File: src/rtl/bitrev_scramble_ctrl.sv
// Scramble RAM controller: loads one natural-order frame through write port A,
// then drains it as bit-reversed butterfly pairs through read ports A/B.
module bitrev_scramble_ctrl #(
  parameter int unsigned WORD_SIZE = 16,
  parameter int unsigned MEM_SIZE  = 32,
  parameter int unsigned ADDR_SIZE = $clog2(MEM_SIZE)
) (
  input  logic                 i_CLK,
  input  logic                 i_RST,
  input  logic                 i_in_valid,
  output logic                 o_in_ready,
  input  logic [WORD_SIZE-1:0] i_in_data,
  output logic                 o_out_valid,
  input  logic                 i_out_ready,
  output logic [WORD_SIZE-1:0] o_out_data_A,
  output logic [WORD_SIZE-1:0] o_out_data_B,
  output logic                 o_frame_done,
  output logic                 o_write_en_A,
  output logic [ADDR_SIZE-1:0] o_write_addr_A,
  output logic [WORD_SIZE-1:0] o_write_data_A,
  output logic                 o_read_en_A,
  output logic                 o_read_en_B,
  output logic [ADDR_SIZE-1:0] o_read_addr_A,
  output logic [ADDR_SIZE-1:0] o_read_addr_B,
  input  logic [WORD_SIZE-1:0] i_read_data_A,
  input  logic [WORD_SIZE-1:0] i_read_data_B
);

  localparam int unsigned PAIRS = MEM_SIZE / 2;

  localparam logic [0:0] ST_LOAD  = 1'b0;
  localparam logic [0:0] ST_DRAIN = 1'b1;

  logic [0:0]           state, state_nxt;
  logic [ADDR_SIZE-1:0] wr_cnt, wr_cnt_nxt;
  logic [ADDR_SIZE-1:0] pair_cnt, pair_cnt_nxt;
  logic                 in_ready_q;
  logic                 out_valid_q, out_valid_nxt;
  logic [WORD_SIZE-1:0] out_a_q, out_a_nxt;
  logic [WORD_SIZE-1:0] out_b_q, out_b_nxt;
  logic                 accept;
  logic                 issue;
  logic                 xfer;
  logic                 last_xfer;
  logic [ADDR_SIZE-1:0] even_idx;
  logic [ADDR_SIZE-1:0] odd_idx;

  // Pair k reads natural indices 2k and 2k+1 through a bit-reversing wire swap.
  assign even_idx = {pair_cnt[ADDR_SIZE-2:0], 1'b0};
  assign odd_idx  = {pair_cnt[ADDR_SIZE-2:0], 1'b1};

  for (genvar g = 0; g < ADDR_SIZE; g++) begin : g_rev
    assign o_read_addr_A[g] = even_idx[ADDR_SIZE-1-g];
    assign o_read_addr_B[g] = odd_idx[ADDR_SIZE-1-g];
  end

  // State and datapath registers
  always_ff @(posedge i_CLK) begin
    if (i_RST) begin
      state       <= ST_LOAD;
      wr_cnt      <= '0;
      pair_cnt    <= '0;
      in_ready_q  <= 1'b1;
      out_valid_q <= 1'b0;
      out_a_q     <= '0;
      out_b_q     <= '0;
    end else begin
      state       <= state_nxt;
      wr_cnt      <= wr_cnt_nxt;
      pair_cnt    <= pair_cnt_nxt;
      in_ready_q  <= (state_nxt == ST_LOAD);
      out_valid_q <= out_valid_nxt;
      out_a_q     <= out_a_nxt;
      out_b_q     <= out_b_nxt;
    end
  end

  // Next-state, counters and the output pair register load
  always_comb begin
    state_nxt     = state;
    wr_cnt_nxt    = wr_cnt;
    pair_cnt_nxt  = pair_cnt;
    out_valid_nxt = out_valid_q;
    out_a_nxt     = out_a_q;
    out_b_nxt     = out_b_q;
    accept        = 1'b0;
    issue         = 1'b0;
    last_xfer     = 1'b0;
    xfer          = out_valid_q & i_out_ready;

    case (state)
      ST_LOAD: begin
        accept = i_in_valid & in_ready_q;
        if (accept) begin
          if (wr_cnt == ADDR_SIZE'(MEM_SIZE - 1)) begin
            wr_cnt_nxt = '0;
            state_nxt  = ST_DRAIN;
          end else begin
            wr_cnt_nxt = wr_cnt + ADDR_SIZE'(1);
          end
        end
      end
      ST_DRAIN: begin
        // pair_cnt counts pairs issued; reaching PAIRS means the frame is fully read.
        issue     = (~out_valid_q | i_out_ready) & (pair_cnt < ADDR_SIZE'(PAIRS));
        last_xfer = xfer & (pair_cnt == ADDR_SIZE'(PAIRS));
        if (issue) begin
          out_a_nxt     = i_read_data_A;
          out_b_nxt     = i_read_data_B;
          out_valid_nxt = 1'b1;
          pair_cnt_nxt  = pair_cnt + ADDR_SIZE'(1);
        end else if (xfer) begin
          out_valid_nxt = 1'b0;
        end
        if (last_xfer) begin
          state_nxt    = ST_LOAD;
          pair_cnt_nxt = '0;
        end
      end
      default: begin
        state_nxt = ST_LOAD;
      end
    endcase
  end

  assign o_in_ready     = in_ready_q;
  assign o_write_en_A   = accept;
  assign o_write_addr_A = wr_cnt;
  assign o_write_data_A = i_in_data;
  assign o_read_en_A    = issue;
  assign o_read_en_B    = issue;
  assign o_out_valid    = out_valid_q;
  assign o_out_data_A   = out_a_q;
  assign o_out_data_B   = out_b_q;
  assign o_frame_done   = last_xfer;

endmodule

File: config.mk
export PLATFORM = ihp-sg13g2
export DESIGN_NAME = bitrev_scramble_ctrl
export DESIGN_NICKNAME = d
export VERILOG_FILES = /design/src/rtl/bitrev_scramble_ctrl.sv
export SDC_FILE = /design/constraint.sdc
export NUM_CORES = 1
export LEC_CHECK = 0
export BUFFER_PORTS_ARGS = -buffer_cell sg13g2_buf_1
export CAP_MARGIN = 10
export CORE_MARGIN = 17
export CORE_UTILIZATION = 48
export DETAILED_ROUTE_END_ITERATION = 8
export GPL_TIMING_DRIVEN = 0
export PLACE_DENSITY = 0.89
export SLEW_MARGIN = 5
export SYNTH_ARGS = -nofsm -noshare
export SYNTH_HDL_FRONTEND = slang
export SYNTH_SLANG_ARGS = --single-unit
File: constraint.sdc
create_clock -name i_CLK -period 0.9 [get_ports i_CLK]
set_input_delay 0.09 -clock i_CLK [delete_from_list [all_inputs] [get_ports i_CLK]]
set_output_delay 0.09 -clock i_CLK [all_outputs]
set_load 0.03 [all_outputs]
## After elaboration in Yosys (flattened, before gate mapping)

Cells that the tools add are included.

- Flip-flop bits (word level): 45
- Bits of input ports: 52
- Output and inout port bits: 69
- Logic and storage cells: 38

- Add/subtract/negate cells: 2
- Order comparisons: 1
- Equality and inequality tests: 2
- Muxes and demuxes: 12
- Bitwise logic cells: 8
- Reduce and logical (&&, ||, !) cells: 6

Operators by type and width:

| kind | number |
|---|---|
| $mux 5 | 3 |
| $add 5x1->5 const B | 2 |
| $eq 5x5->1 const B | 2 |
| $mux 1 | 8 |
| $reduce_and 2->1 | 4 |
| $lt 5x5->1 const B | 1 |
| $and 1x1->1 | 4 |
| $reduce_bool 2->1 | 2 |
| $not 1->1 | 3 |
| $pmux 1 s2 | 1 |
| $or 1x1->1 | 1 |

## Logic depth before layout (Yosys ltp)

Gate-level depths: netlist of the first run.

- Word-level depth: 5
- Depth in mapped cells: 5
- Depth with buffers taken out: 3

## Worst setup path before layout of the first run

Ideal clock, no wire load.

- Kind: register to register
- Start: reg out_valid_q, in the netlist o_out_valid
- End: reg pair_cnt[4]
- Setup time: 0.145 ns
- Arrival time: 1.012 ns
- Required time: 0.755 ns
- Setup slack: -0.258 ns
- Cell stages (with the launch flop): 4
- Buffers on the path: 0
- Period minus slack after synthesis: 1.158 ns
- Cells stage by stage: dfrbpq_1 -> nand2b_1 -> nor4_1 -> o21ai_1

- Longest elaborated chain between the ends: 5
- Elaborated cells between the ends (all ways): 8
- Those cells by class: mux: 1; bitwise: 5; reduce/logical: 2

Ends and longest elaborated chain:

| element | RTL line | RTL |
|---|---|---|
| start, declared | 38 | `logic out_valid_q, out_valid_nxt;` |
| start signal, assigned | 72 | `out_valid_q <= out_valid_nxt;` |
| $not 1->1 | 105 | `issue = (~out_valid_q \| i_out_ready) & (pair_cnt < ADDR_SIZE'(PAIRS));` |
| $or 1x1->1 | 105 |  |
| $and 1x1->1 | 105 |  |
| $reduce_bool 2->1 (no source line) | - |  |
| $reduce_and 2->1 (no source line) | - |  |
| end signal, assigned | 70 | `pair_cnt <= pair_cnt_nxt;` |
| end, declared | 36 | `logic [ADDR_SIZE-1:0] pair_cnt, pair_cnt_nxt;` |

Parallel ways exist; a longest one is shown, timed or not.
A chain may end at the register's enable or synchronous reset.

## Final worst setup path of the first run

- Start: reg pair_cnt[4]
- End: reg out_b_q[11], in the netlist o_out_data_B[11]

- Longest elaborated chain between the ends: 3

Ends and longest elaborated chain:

| element | RTL line | RTL |
|---|---|---|
| $lt 5x5->1 | 105 |  |
| $and 1x1->1 | 105 |  |
| $reduce_and 2->1 (no source line) | - |  |
| end signal, assigned | 74 | `out_b_q <= out_b_nxt;` |
| end, declared | 40 | `logic [WORD_SIZE-1:0] out_b_q, out_b_nxt;` |

Every way passes these cells.

==> impl_results.md, run 1 <==
- Dominant cell by count in the synthesized netlist: dfrbpq_1
- Worst reg2reg setup slack: -180 ps
- Minimum clock period after layout: 1076 ps
- Vias: 2467
- Row cnt: 23
- Peak Freq: 929.2 MHz
- CTS root buf: buf_4
- Chip height: 126.3 um
- Share of layout cells above drive strength 1: 15.47%
- All-Layer GR Usage: 9.923%
- Boundary Pins: 121
- Final hold violations: 0
- H-tree Lvls: 3
- Crit end category: flop
- Main synth FF type: dfrbpq_1
- Status: finished with violations
- Actual slew at the worst max-slew pin: 211.3 ps
- Post-synth cell types: 26
- Seq/Total Area, Yosys: 53.95%
- Die area: 15940 sq um
- Starting Density: 51.26%
- Crit Reg-Reg Endpoint: o_out_data_B[11]
- WHS Endpoint: o_out_data_A[12]
- Internal power: 3.206 mW
- Post-Place Cell Area: 5331 sq um
- N_taps: 0
- Hold_buf cts: 0
- Sink Count: 45
- Cell Area, Synth: 4086 sq um
- Yosys warns: 1
- Core area: 7971 sq um
- Max-cap violations: 0
- Clock Skew: 4.977 ps
- Cell taking the most area after synthesis: dfrbpq_1
- Vias per cell: 5.375
- Worst hold start: i_read_data_A[12]
- Register share of total power: 70.7%
- PD cells: 585.7 nW/um^2
- Hold/Removal Path Class: in2reg
- DP HPWL: 8129 um
- Largest net degree at the start of global routing: 9
- Final Slew Violations: 0
- Final worst setup slack: -176.2 ps
- Worst r2r path cells: 9
- Global-route wire length before repair: 17270 um
- Synth top area share: 53.95%
- Avg WL per Cell: 25.98 um
- Commonest cells in the netlist: dfrbpq_1 (45), a21oi_1 (38), o21ai_1 (37)
- Diodes inserted: 0
- Antenna Violating Nets Remaining: 0
- WHS Path Cells: 3
- Switch Pwr: 0.6217 mW
- Iter 0 DRT Violations: 193
- Maximum VDD drop: 0.005256 V
- CP arrival: 1180 ps
- Max-fanout violation count: 0
- Critical path fanouts, max: 8
- Final period util: 119.6%
- Failing checks: setup timing
- RSZ-0062 raised after global routing: yes
- Sw Share: 16.24%
- Initial antenna violation count: 0
- Gr ovfl total: 0
- PortBufs: 102
- Iteration count of the initial detailed-routing pass: 4
- DRC Markers: 0
- Clk slew on worst S/H paths: 50 ps
- Gate power share: 6.0%
- Post-route cell area: 6535 sq um
- Worst Setup Path Type: reg2reg
- Clock insertion delay at the later pin of the skew report: 230 ps
- Fillers: 300
- RD Place Congestion: 0.5118
- Dpl ws: -389.9 ps
- Clk buf depth: 2
- Final nets: 506
- Area contributors post-synth: dfrbpq_1 (54%), a21oi_1 (8.4%), o21ai_1 (8.2%), nand3_1 (7.8%), buf_1 (5.9%)
- Avg Inst Size Synth: 16.28 sq um
- CTS tree: built
- Max-Slew Margin vs Limit: 91.57%
- Die Wd: 126.3 um
- Startpoint Class: flop
- CP required: 1000 ps
- Final setup violating endpoints: 45
- Flops & latches, synth: 45
- Syn-to-layout area delta: 59.95%
- Wirelength, routed: 11930 um
- Leakage power total: 147.4 nW
- Clock power frac: 23.3%
- FF-to-FF Start: pair_cnt[4]
- CTS Buf Count: 9
- Syn Inst Count: 251
- Vias in the first global route: 2425
-- layout make-up --
cell class	count	area [sq um]	share of cell area, %
Multi-Input combinational cell	151	1490	22.79
Clock buffer	13	159.7	2.443
Clock inverter	3	16.33	0.2499
Buffer	47	631.4	9.661
Timing Repair Buffer	149	1660	25.40
Sequential cell	45	2210	33.81
Tie cell	47	341.1	5.219
Inverter	4	27.22	0.4164
-- power groups by stage --
stage | Clock [mW] | Sequential, mW | Combinational, mW
finish | 0.894 | 2.71 | 0.228
global route | 0.981 | 2.70 | 0.248
CTS | 0.902 | 2.70 | 0.215
detailed placement | 0 | 2.74 | 0.194
global placement | 0 | 2.74 | 0.186
floorplan | 0 | 2.75 | 0.109
-- per-layer routing --
| layer | global-route usage [%] | routed length [um] | up-vias |
|---|---|---|---|
| Metal1 | - | - | 1251 |
| Metal2 | 27.74 | 6648 | 1137 |
| Metal3 | 13.29 | 4714 | 79 |
| Metal4 | 0.5667 | 564 | 0 |
| Metal5 | 0 | 0 | - |
-- state kept, by name, summed over array words and instances, names as in the netlist --
signal,cells
o_out_data_A,16
o_out_data_B,16
o_write_addr_A,5
pair_cnt,5
o_in_ready,1
o_out_valid,1
state,1
-- through the flow --
step | setup TNS, ps | power [mW] | hold WS (ps) | utilization (%) | std cells
6_report | -4900 | 3.828 | 30.21 | 81.99 | 459
3_5_place_dp | -10420 | 2.937 | 260.4 | 66.88 | 418
3_3_place_gp | -71.64 | 2.927 | 260.4 | 65.06 | 398
2_1_floorplan | 0 | 2.857 | 199.3 | - | 296
4_1_cts | -3026 | 3.821 | 18.90 | 78.90 | 453
5_1_grt | -7366 | 3.932 | 19.71 | 81.99 | 459
-- critical path, stage by stage, from the launching register on --
cell      delay, ps
dfrbpq_2        190
nand2b_1        100
buf_8            90
buf_4            70
buf_8            70
buf_16           70
buf_16           70
buf_16           70
o21ai_1         110
a21oi_1          90
-- cells in the final DEF, fill, tap and decap left out, drive strengths merged --
cell type,instances
a21o,1
nor2,9
or4,1
inv,7
dfrbpq,45
nor4,2
nand2,2
o21ai,37
and3,1
buf,209
nand2b,5
mux2,4
xnor2,1
nand3,35
tiehi,46
or2,1
nand3b,2
nor2b,6
or3,3
tielo,1
a21oi,38
nand4,3
-- cells by family after synthesis --
kind of cell | synth area share (%)
AOI/OAI and AO/OA | 16.96
muxes | 1.776
buffers and inverters | 10.30
and+or+nand+nor | 16.30
xor gates and xnor gates | 0.3552
DFF | 53.95
other | 0.3552
-- what timing repair did --
item,CTS,global route
setup endpoints to repair,44,51
setup buffers,19,8
gates resized for setup,85,21
pin swaps,41,34
-- worst max-delay path by stage --
stage | start | end | cells after the start
floorplan | o_out_valid | o_read_en_B | 5
global placement | o_out_valid | o_read_en_B | 6
detailed placement | state | o_out_data_B[11] | 7
CTS | pair_cnt[4] | o_read_en_B | 7
global route | pair_cnt[4] | o_read_en_B | 7
finish | pair_cnt[4] | o_out_data_B[11] | 9
Note: power is estimated with default switching activity, not from simulation.
==> run 2: changes to the inputs <==
--- a/config.mk
+++ b/config.mk
@@ -7,6 +7,7 @@
 export LEC_CHECK = 0
 export BUFFER_PORTS_ARGS = -buffer_cell sg13g2_buf_1
 export CAP_MARGIN = 10
+export CORE_ASPECT_RATIO = 0.6
 export CORE_MARGIN = 17
 export CORE_UTILIZATION = 48
 export DETAILED_ROUTE_END_ITERATION = 8
==> run 2 against run 1 <==
The flow still finishes with violations (setup timing). Count of clock-buffer cells in the layout did not move. Power rose by 0.73%. Final cell count rose by 0.65%. Sequential share of layout area fell by 0.79 points. Hold slack improved by 4.3 ps. Non-clock buffer count rose by 3. First-iteration DRC count fell by 22%. Fmax rose by 2.7%. Clock power rose by 2%. Die area rose by 1.3%.
==> impl_results.md, run 2 (synthesized netlist as in run 1, its figures left out) <==
- Iter 0 DRT Violations: 151
- Clock Skew: 6.757 ps
- Crit end category: output pin
- Peak Freq: 954.7 MHz
- CP Buf/Inv Count: 2
- Syn-to-layout area delta: 64.30%
- Diodes inserted: 0
- N_taps: 0
- Global-route wire length before repair: 17980 um
- Minimum clock period after layout: 1047 ps
- PortBufs: 102
- Iteration count of the initial detailed-routing pass: 4
- CP Cell Sequence: buf_8, nand2b_1, nor4_2, buf_2
- Final setup violating endpoints: 41
- Clock power frac: 23.6%
- Post-Place Cell Area: 5331 sq um
- Worst Setup Path Type: reg2out
- Share of layout cells above drive strength 1: 18.40%
- Largest net degree at the start of global routing: 9
- Maximum VDD drop: 0.01126 V
- Hold_ws: 34.51 ps
- Cells after DPL: 418
- Register share of total power: 70.2%
- Design Power: 3.856 mW
- Antenna Violating Nets Remaining: 0
- Slowest stage delay, CP: 210 ps
- CTS Buf Count: 9
- Clock insertion delay at the later pin of the skew report: 230 ps
- Cell family with most CP delay: simple AND/OR/NAND/NOR gates
- Final period util: 116.4%
- Post-route cell area: 6713 sq um
- Failing checks: setup timing
- All-Layer GR Usage: 10.05%
- Gr ovfl total: 0
- Clk buf depth: 2
- Initial antenna violation count: 0
- Final worst setup slack: -147.5 ps
- Max-fanout violation count: 0
- Boundary Pins: 121
- Clk slew on worst S/H paths: 50 ps
- DP HPWL: 8583 um
- Avg WL per Cell: 28.64 um
- Metal4 wire length: 679 um
- Sink Count: 45
- Critical path fanouts, max: 3
- Max-cap violations: 0
- CTS root buf: buf_4
- Startpoint Class: flop
- Max-Slew Margin vs Limit: 91.43%
- Internal power: 3.210 mW
- RSZ-0062 raised after global routing: yes
- WL Metal3: 5406 um
- Leakage power total: 157.3 nW
- Actual slew at the worst max-slew pin: 215.0 ps
- CP max stage cell: dfrbpq_2
- DRC Markers: 0
- CP required: 810 ps
- Chip height: 105.5 um
- Core area: 8067 sq um
- PD cells: 574.4 nW/um^2
- Worst reg2reg setup slack: -120 ps
- Vias in the first global route: 2537
- Starting Density: 50.65%
- Row cnt: 18
- Final Slew Violations: 0
- H-tree Lvls: 3
- Total negative slack: -2404 ps
- Hold_buf cts: 0
- Gate power share: 6.2%
- RD Place Congestion: 0.5302
- Non-filler cells, final: 462
- CP arrival: 960 ps
- Sw Share: 16.74%
- Vias per cell: 5.569
- Commonest non-fill, non-tap cells in the layout: buf_1 (147), tiehi (46), dfrbpq_1 (38)
- Vias: 2573
- Final nets: 509
- WL Metal2: 7147 um
- Die Wd: 153.1 um
- Status: finished with violations
- Switch Pwr: 0.6456 mW
- Commonest non-fill, non-tap cell in the layout: buf_1
- Final hold violations: 0
- Die area: 16150 sq um
- Hold/Removal Path Class: in2reg
- CTS tree: built
- Wirelength, routed: 13230 um
[run 2: metrics by stage]
step           setup WS (ps)  util [%]
2_1_floorplan          3.755         -
3_3_place_gp          -42.60     64.28
3_5_place_dp          -425.0     66.08
4_1_cts               -127.5     78.77
5_1_grt               -219.5     83.22
6_report              -147.5     83.22
[run 2: power groups by stage]
stage	clock network [mW]	registers [mW]	logic [mW]
final	0.908	2.71	0.241
after global routing	1.01	2.70	0.260
after CTS	0.908	2.71	0.209
after detailed placement	0	2.74	0.198
after global placement	0	2.74	0.185
after floorplan	0	2.75	0.109
[run 2: final timing paths]
path,to,startpoint,cells past startpoint
max,o_frame_done,pair_cnt[4],4
min,o_out_data_B[9],i_read_data_B[9],3
max reg2reg,o_write_addr_A[4],state,7
min reg2reg,o_out_data_B[1],o_out_data_B[1],2
[run 2: per-layer routing]
layer	vias up	global-route usage, %	share of wire [%]
Metal1	1258	-	-
Metal2	1213	26.09	54
Metal3	102	15.21	41
Metal4	0	0.5336	5.1
Metal5	-	0	0
[run 2: cell type report]
class	count	area, sq um
Fill cell	261	1354
Clock inverter	3	16.33
Tie cell	47	341.1
Inverter	4	27.22
Timing Repair Buffer	156	1901
Buffer	43	551.6
Clock buffer	13	159.7
Multi-Input combinational cell	151	1499
Sequential cell	45	2217
[run 2: repair_timing]
action | 4_1_cts | 5_1_grt
hold endpoints to repair | 0 | 0
pin swaps | 29 | 38
setup buffers | 24 | 15
endpoints found under the setup margin | 44 | 54
resized for setup | 92 | 44
[run 2: tightest hold or removal path, stage by stage]
cell     delay, ps
buf_1           50
nand3_1         40
a21oi_1         50
==> run 3: changes to the inputs <==
--- a/config.mk
+++ b/config.mk
@@ -9,10 +9,10 @@
 export CAP_MARGIN = 10
 export CORE_ASPECT_RATIO = 0.6
 export CORE_MARGIN = 17
-export CORE_UTILIZATION = 48
+export CORE_UTILIZATION = 25
 export DETAILED_ROUTE_END_ITERATION = 8
 export GPL_TIMING_DRIVEN = 0
-export PLACE_DENSITY = 0.89
+export PLACE_DENSITY = 0.55
 export SLEW_MARGIN = 5
 export SYNTH_ARGS = -nofsm -noshare
 export SYNTH_HDL_FRONTEND = slang
==> run 3 against run 2 <==
The run still ends with setup timing unresolved. First-iteration DRC count shrank 32%. Sequential power is essentially flat. Hold slack gained 45 ps. Utilization shrank 42 points. Setup slack gained 84 ps. Combinational power shrank 10%. Non-clock buffer count shrank 7. Critical path depth grew 2. Critical path type unchanged.
==> impl_results.md, run 3 (synthesized netlist as in run 1, its figures left out) <==
- Core area: 15560 sq um
- PortBufs: 102
- Largest net degree at the start of global routing: 9
- RD Place Congestion: 0.5170
- N_taps: 0
- Diodes inserted: 0
- Clock Skew: 3.565 ps
- Final worst setup slack: -63.23 ps
- Max-Slew Margin vs Limit: 92.43%
- Switch Pwr: 0.7092 mW
- Status: finished with violations
- CTS tree: built
- Row cnt: 25
- DRC Markers: 0
- Gate power share: 5.1%
- Chip height: 133.0 um
- Syn-to-layout area delta: 57.24%
- Clk slew on worst S/H paths: 30 ps
- Die Wd: 199.0 um
- Total negative slack: -404.3 ps
- Commonest non-fill, non-tap cells in the layout: buf_1 (150), tiehi (46), dfrbpq_1 (38)
- Sink Count: 45
- Iter 0 DRT Violations: 103
- Internal power: 3.532 mW
- Gr ovfl total: 0
- Global-route wire length before repair: 17730 um
- Sequential Area: 2217 sq um
- All-Layer GR Usage: 6.063%
- CP required: 810 ps
- Multi-input logic area: 1479 sq um
- Sw Share: 16.72%
- Vias in the first global route: 2534
- Commonest non-fill, non-tap cell in the layout: buf_1
- RSZ-0062 raised after global routing: yes
- Clock power frac: 30.8%
- Final hold violations: 0
- Avg WL per Cell: 26.49 um
- Hold/Removal Path Class: in2reg
- Final setup violating endpoints: 22
- Startpoint Class: flop
- Wirelength, routed: 11950 um
- Actual slew at the worst max-slew pin: 189.9 ps
- Max-fanout violation count: 0
- CTS Buf Count: 9
- DP HPWL: 9275 um
- Dpl ws: -440.2 ps
- Final period util: 107.0%
- Crit end category: output pin
- Hold_ws: 79.20 ps
- Failing checks: setup timing
- Critical path fanouts, max: 5
- Register share of total power: 64.1%
- Design Power: 4.242 mW
- Fillers: 1002
- Boundary Pins: 121
- Max-cap violations: 0
- Vias: 2275
- Clk buf depth: 2
- Hold_buf cts: 0
- PD cells: 660.2 nW/um^2
- Share of layout cells above drive strength 1: 14.86%
- Antenna Violating Nets Remaining: 0
- Final Slew Violations: 0
- Iteration count of the initial detailed-routing pass: 4
- Final nets: 502
- Minimum clock period after layout: 963.2 ps
- H-tree Lvls: 3
- Starting Density: 26.26%
- Vias per cell: 5.044
- Leakage power total: 610.5 nW
- Maximum VDD drop: 0.005483 V
- Peak Freq: 1038 MHz
- Die area: 26480 sq um
- Initial antenna violation count: 0
- Worst Setup Path Type: reg2out
- CTS root buf: buf_8
- Clock insertion delay at the later pin of the skew report: 180 ps
- CP arrival: 870 ps
## run 3: changes by cell type in the layout (fill, tap and decap cells not counted)
cell | before | now
a21oi_1 | 35 | 37
a21oi_2 | 3 | 1
buf_1 | 147 | 150
buf_16 | 15 | 9
buf_2 | 16 | 8
buf_4 | 9 | 3
buf_8 | 25 | 31
nand2_1 | 1 | 2
nand2_2 | 1 | 0
nand2b_1 | 3 | 4
nand2b_2 | 2 | 1
## run 3: cell type report
cell class	count	area share (%)
sequential	45	34.51
tie	47	5.309
buffer	46	9.291
timing repair buffer	146	23.89
clock inverter	3	0.2542
multi-input combinational	151	23.02
inverter	4	0.4236
clock buffer	9	3.304
## run 3: worst paths after layout
| path | slack (ps) | startpoint | depth (start not counted) | end |
|---|---|---|---|---|
| max | -60 | pair_cnt[4] | 6 | o_read_en_B |
| min | 80 | i_read_data_B[3] | 3 | o_out_data_B[3] |
| max reg2reg | -50 | pair_cnt[4] | 8 | pair_cnt[4] |
| min reg2reg | 300 | o_out_data_B[3] | 2 | o_out_data_B[3] |
## run 3: what timing repair did
| item | 4_1_cts | 5_1_grt |
|---|---|---|
| resized for setup | 72 | 29 |
| setup buffers | 17 | 8 |
| pin swaps | 25 | 27 |
| endpoints found under the setup margin | 45 | 42 |
| endpoints found under the hold margin | 0 | 0 |
## run 3: per-stage QoR
stage	instances	util, %	area [sq um]
finish	451	41.29	6425
global route	451	41.29	6425
CTS	446	39.43	6134
detailed placement	418	34.26	5331
global placement	398	33.33	5186
floorplan	296	-	4445
## run 3: power by group through the flow
stage,Sequential [mW],Combinational [mW],Clock (mW)
after detailed placement,2.74,0.200,0
after global placement,2.74,0.192,0
after CTS,2.72,0.208,1.33
final,2.72,0.217,1.31
after global routing,2.72,0.241,1.41
after floorplan,2.75,0.109,0
## run 3: critical path, cell delays in order (launching register included)
cell	delay, ps
dfrbpq_2	190
nand2b_1	100
buf_8	100
buf_16	70
nor2_2	70
buf_8	90
buf_16	70
## run 3: per-layer routing
layer	GRT usage [%]	routed length, um
Metal2	13.25	5928
Metal5	0	0
Metal3	11.18	5921
Metal4	0	95
